`src/rtl/forward_ctrl.sv`:
```
// Forwarding / load-use hazard control for a 5-stage pipeline.
// Build option FORWARD_CTRL_FORWARDING_EN enables forwarding selects; without it every hazard stalls.
module forward_ctrl (
  input  logic       clk,
  input  logic       reset,
  input  logic       id_valid,
  input  logic [4:0] id_rn,
  input  logic [4:0] id_rm,
  input  logic [4:0] id_rd,
  input  logic       id_reg_write,
  input  logic       id_mem_read,
  input  logic       flush,
  output logic [1:0] fwd_a_sel,
  output logic [1:0] fwd_b_sel,
  output logic       stall
);

  typedef struct packed {
    logic       valid;
    logic [4:0] rd;
    logic       reg_write;
    logic       mem_read;
  } entry_t;

  localparam entry_t BUBBLE = '{valid: 1'b0, rd: 5'd0, reg_write: 1'b0, mem_read: 1'b0};

  localparam logic [1:0] SEL_RF  = 2'b00;
  localparam logic [1:0] SEL_MEM = 2'b01;
  localparam logic [1:0] SEL_WB  = 2'b10;
  localparam logic [1:0] SEL_RET = 2'b11;

  entry_t     ex_q, mem_q, wb_q;
  entry_t     ex_d;
  logic [1:0] fwd_a_q, fwd_b_q;
  logic [1:0] fwd_a_d, fwd_b_d;
  logic [1:0] sel_a, sel_b;
  logic       load_ex;
  logic       rn_ex, rn_mem, rn_wb;
  logic       rm_ex, rm_mem, rm_wb;

  // X31 is the zero register, so it never counts as a produced value.
  function automatic logic hit(input entry_t e, input logic [4:0] s);
    return e.valid & e.reg_write & (e.rd == s) & (s != 5'd31);
  endfunction

  function automatic logic [1:0] nearest(input logic h_ex, input logic h_mem, input logic h_wb);
    if (h_ex)
      return SEL_MEM;
    else if (h_mem)
      return SEL_WB;
    else if (h_wb)
      return SEL_RET;
    else
      return SEL_RF;
  endfunction

  always_comb begin
    rn_ex  = hit(ex_q,  id_rn);
    rn_mem = hit(mem_q, id_rn);
    rn_wb  = hit(wb_q,  id_rn);
    rm_ex  = hit(ex_q,  id_rm);
    rm_mem = hit(mem_q, id_rm);
    rm_wb  = hit(wb_q,  id_rm);
  end

`ifdef FORWARD_CTRL_FORWARDING_EN
  // Only a load in EX is too late to forward; everything else is bypassed.
  always_comb begin
    sel_a = nearest(rn_ex, rn_mem, rn_wb);
    sel_b = nearest(rm_ex, rm_mem, rm_wb);
    stall = id_valid & ~flush & ex_q.mem_read & (rn_ex | rm_ex);
  end
`else
  // No bypass paths: hold the consumer until every producer has retired.
  always_comb begin
    sel_a = SEL_RF;
    sel_b = SEL_RF;
    stall = id_valid & ~flush & (rn_ex | rn_mem | rn_wb | rm_ex | rm_mem | rm_wb);
  end
`endif

  always_comb begin
    load_ex = id_valid & ~stall & ~flush;
    ex_d    = BUBBLE;
    fwd_a_d = SEL_RF;
    fwd_b_d = SEL_RF;
    if (load_ex) begin
      ex_d.valid     = 1'b1;
      ex_d.rd        = id_rd;
      ex_d.reg_write = id_reg_write;
      ex_d.mem_read  = id_mem_read;
      fwd_a_d        = sel_a;
      fwd_b_d        = sel_b;
    end
  end

  always_ff @(posedge clk) begin
    if (reset) begin
      ex_q    <= BUBBLE;
      mem_q   <= BUBBLE;
      wb_q    <= BUBBLE;
      fwd_a_q <= SEL_RF;
      fwd_b_q <= SEL_RF;
    end else begin
      ex_q    <= ex_d;
      mem_q   <= ex_q;
      wb_q    <= mem_q;
      fwd_a_q <= fwd_a_d;
      fwd_b_q <= fwd_b_d;
    end
  end

  assign fwd_a_sel = fwd_a_q;
  assign fwd_b_sel = fwd_b_q;

  // Load flags past EX are tracked for completeness but never consulted.
  logic unused_mem_read;
  assign unused_mem_read = mem_q.mem_read ^ wb_q.mem_read;

endmodule

```
`config.mk`:
```
export PLATFORM = ihp-sg13g2
export DESIGN_NAME = forward_ctrl
export DESIGN_NICKNAME = d
export VERILOG_FILES = /design/src/rtl/forward_ctrl.sv
export SDC_FILE = /design/constraint.sdc
export NUM_CORES = 1
export LEC_CHECK = 0
export BUFFER_PORTS_ARGS = -buffer_cell sg13g2_buf_2
export CAP_MARGIN = 20
export CORE_MARGIN = 22
export CORE_UTILIZATION = 40
export DETAILED_ROUTE_END_ITERATION = 8
export REMOVE_ABC_BUFFERS = 1
export SYNTH_ARGS = -nofsm -noshare
export SYNTH_HDL_FRONTEND = slang
export SYNTH_SLANG_ARGS = --single-unit
```
`constraint.sdc`:
```
create_clock -name clk -period 1.4 [get_ports clk]
set_input_delay 0.28 -clock clk [delete_from_list [all_inputs] [get_ports clk]]
set_output_delay 0.28 -clock clk [all_outputs]
set_load 0.05 [all_outputs]
```
==> summary.txt <==
Floorplanning
  – Io pins: 26
  – # Taps: 0
  – Rows: 18
  – Die Y: 116 um
  – Die Wd: 116 um
  – Die area: 0.0134 sq mm
  – Initial core utilization: 42.5%
  – Core Region: 0.00487 sq mm

Critical path
  – Crit-path max cell delay: 0.20 ns
  – Worst reg2reg path depth: 12
  – Flop-to-flop setup slack: 0.02 ns
  – Crit Path Max Fanout: 3
  – Worst R2R End: ex_q[1]
  – Worst Setup Start Kind: flop
  – CP max stage cell: dfrbpq_2
  – CP Class: flop to output pin
  – R2R Path Start: wb_q[6]
  – Critical path arrival: 1.22 ns
  – WP data required: 1.12 ns
  – Crit path cell chain: xor2_1 -> nor4_2 -> nand4_1 -> a21o_1 -> a21oi_2 -> buf_8
  – CP Capture Type: output pin

Timing
  – Clock Skew: 0.00256 ns
  – RSZ-0062 raised after global routing: yes
  – Fmax: 665 MHz
  – Post-route setup slack: -0.105 ns
  – Final min period: 1.50 ns
  – Finish-stage setup viols: 8
  – Final worst-path cycle share: 107%
  – Normalized max-slew margin: 91.6%
  – Least-Margin Pin Slew: 0.212 ns
  – Final hold vios: 0
  – Max-fanout violation count: 0
  – Final number of max-transition violations: 0

Routing
  – Post-Route WL: 3700 um
  – Total number of vias: 923
  – WL/cell: 19.9 um
  – Via density: 4.96
  – DRC Markers: 0
  – DR iter-0 viols: 73
  – ANT nets after route: 0
  – First-pass detailed-route iteration total: 4

Worst hold path
  – Worst hold endpoint: ex_q[6]
  – Hold Path Stages: 3
  – HP Class: input pin to flop
  – HP Start: id_rd[4]

CTS
  – CTS sink cnt: 21
  – Clock Latency Late Sink: 0.19 ns
  – Clock buffer depth: 2
  – CTS Buf Count: 5
  – Reg clk slew, reported paths: 0.04 ns
  – TritonCTS clock tree: built
  – CTS root buf: buf_4
  – H-tree levels: 2

Placed design
  – I/O Buffers: 20
  – Placed inst area: 0.00251 sq mm
  – Routability Congestion: 0.543
  – Pre-CTS setup slack: -0.0897 ns
  – Inst Count DP: 171
  – Dpl hpwl: 2950 um

Power
  – Switch Pwr: 0.193 mW
  – Peak VDD IR: 1.79 mV
  – Flop pwr share: 68.9%
  – Leakage: 145 nW
  – P per Cell Area: 443 mW/mm^2
  – Switch share: 16.1%
  – Gate power share: 8.9%
  – Cell-internal power: 1.01 mW
  – Overall Power: 1.20 mW
  – Clock power share: 22.2%

Logic synthesis
  – Synth area leader: dfrbpq_1
  – Register area share after synthesis: 49.7%
  – Compound-gate portion of the synthesized area: 4.21%
  – Post-synthesis instance total: 116
  – Yosys cell types: 22
  – Yosys warnings: 1
  – Simple-gate portion of the synthesized area: 23.3%
  – Mux cell area share after synthesis: 0%
  – Largest family of logic cells by synthesized area: simple AND/OR/NAND/NOR gates
  – XOR/XNOR Fraction of Synth Area: 19.6%
  – Post-synth top area share: 49.7%
  – Mapped Avg Cell Area: 17.8 sq um
  – Synthesized flop and latch total: 21
  – Mapped Area: 0.00207 sq mm
  – Synth area leaders: dfrbpq_1 (50%), xor2_1 (18%), nor4_1 (6.8%)

GRT
  – Pin count of the biggest net entering global routing: 9
  – Vias in the first global route: 944
  – Total Routing Usage GR: 4.14%
  – First-pass GRT wire length: 5860 um
  – Initial antenna violation count: 0
  – Grt ovf: 0

Layout
  – Most frequent cells in the layout: xor2_1 (25), buf_1 (23), tiehi (21), buf_2 (21), dfrbpq_1 (18)
  – Final Cell Area: 0.00272 sq mm
  – Non-Filler Instances: 186
  – Antenna cells: 0
  – Ratio of cells with drive above 1 in the final layout: 19.9%
  – Commonest non-fill, non-tap cell in the layout: xor2_1
  – # nets final: 206
  – Area delta synth->final: 31.3%
  – Final Core Density: 55.8%

Flow run
  – MaxCap Viol Count: 0

Run status
  – Status: finished with violations
  – Failing checks: negative setup slack
[registers in the layout, summed over array words and instances, names as in the netlist]
name / flops
ex_q: 7
mem_q: 7
wb_q: 7
[power groups by stage]
stage               clock (mW)  combinational (mW)  sequential (mW)
finish                   0.267               0.108            0.829
global route             0.306               0.117            0.829
CTS                      0.279               0.106            0.829
detailed placement           0               0.102            0.838
global placement             0              0.0987            0.838
floorplan                    0              0.0549            0.837
[synthesized netlist by cell type (all sizes together)]
library cell  count
xor2             25
dfrbpq           21
nor2b            14
nor4             13
nand2             7
nand2b            7
buf               6
nand4             3
nor2              3
xnor2             3
a21oi             2
a221oi            2
a22oi             2
or2               2
a21o              1
and2              1
and4              1
inv               1
tiehi             1
tielo             1
[per-stage QoR]
| stage | setup TNS (ns) | hold slack, ns |
|---|---|---|
| after floorplan | -0.0563 | 0.254 |
| final | -0.232 | 0.243 |
| after CTS | -0.0852 | 0.235 |
| after global routing | -1.11 | 0.226 |
| after detailed placement | -0.108 | 0.263 |
| after global placement | -0.0920 | 0.261 |
[timing repair]
| action | in CTS | in global routing |
|---|---|---|
| setup endpoints to repair | 1 | 8 |
| setup buffers | 6 | 1 |
| hold buffers | 0 | 0 |
| resized for setup | 9 | 2 |
| pin swaps | 8 | 0 |
[area by class of cell]
type	count	area (sq um)
fill	274	2150
sequential	21	1030
multi-input combinational	86	1030
timing repair buffer	45	381
tie	25	181
clock buffer	5	72.6
clock inverter	3	16.3
inverter	1	5.44
[cells by family (layout without fill, tap and decap cells)]
group	after synthesis	count (layout)
AOI/OAI and AO/OA	7	7
xor gates and xnor gates	28	28
buffers and inverters	7	54
DFF	21	21
other	2	25
and+or+nand+nor	51	51
[layer usage]
metal | global-route usage (%) | routed length [um] | vias up
Metal3 | 6.64 | 1770 | 9
Metal5 | 0 | 0 | -
Metal2 | 10.4 | 1860 | 387
Metal1 | - | - | 527
Metal4 | 0 | 69 | 0
[worst max path at each step]
stage	from	to	slack, ns
final	mem_q[3]	stall	-0.10
after global routing	mem_q[3]	stall	-0.21
after CTS	wb_q[6]	stall	-0.05
after detailed placement	id_rn[4]	stall	-0.09
after global placement	id_rm[2]	stall	-0.09
after floorplan	id_rn[1]	stall	-0.06
[critical path, delay by kind of cell (launching register included)]
family	cells	cell delay, ns
simple gates	2	0.33
compound gates	2	0.27
flops	1	0.20
buf+inv	1	0.12
xor+xnor	1	0.11
No activity file was read; power rests on OpenSTA's default activity.
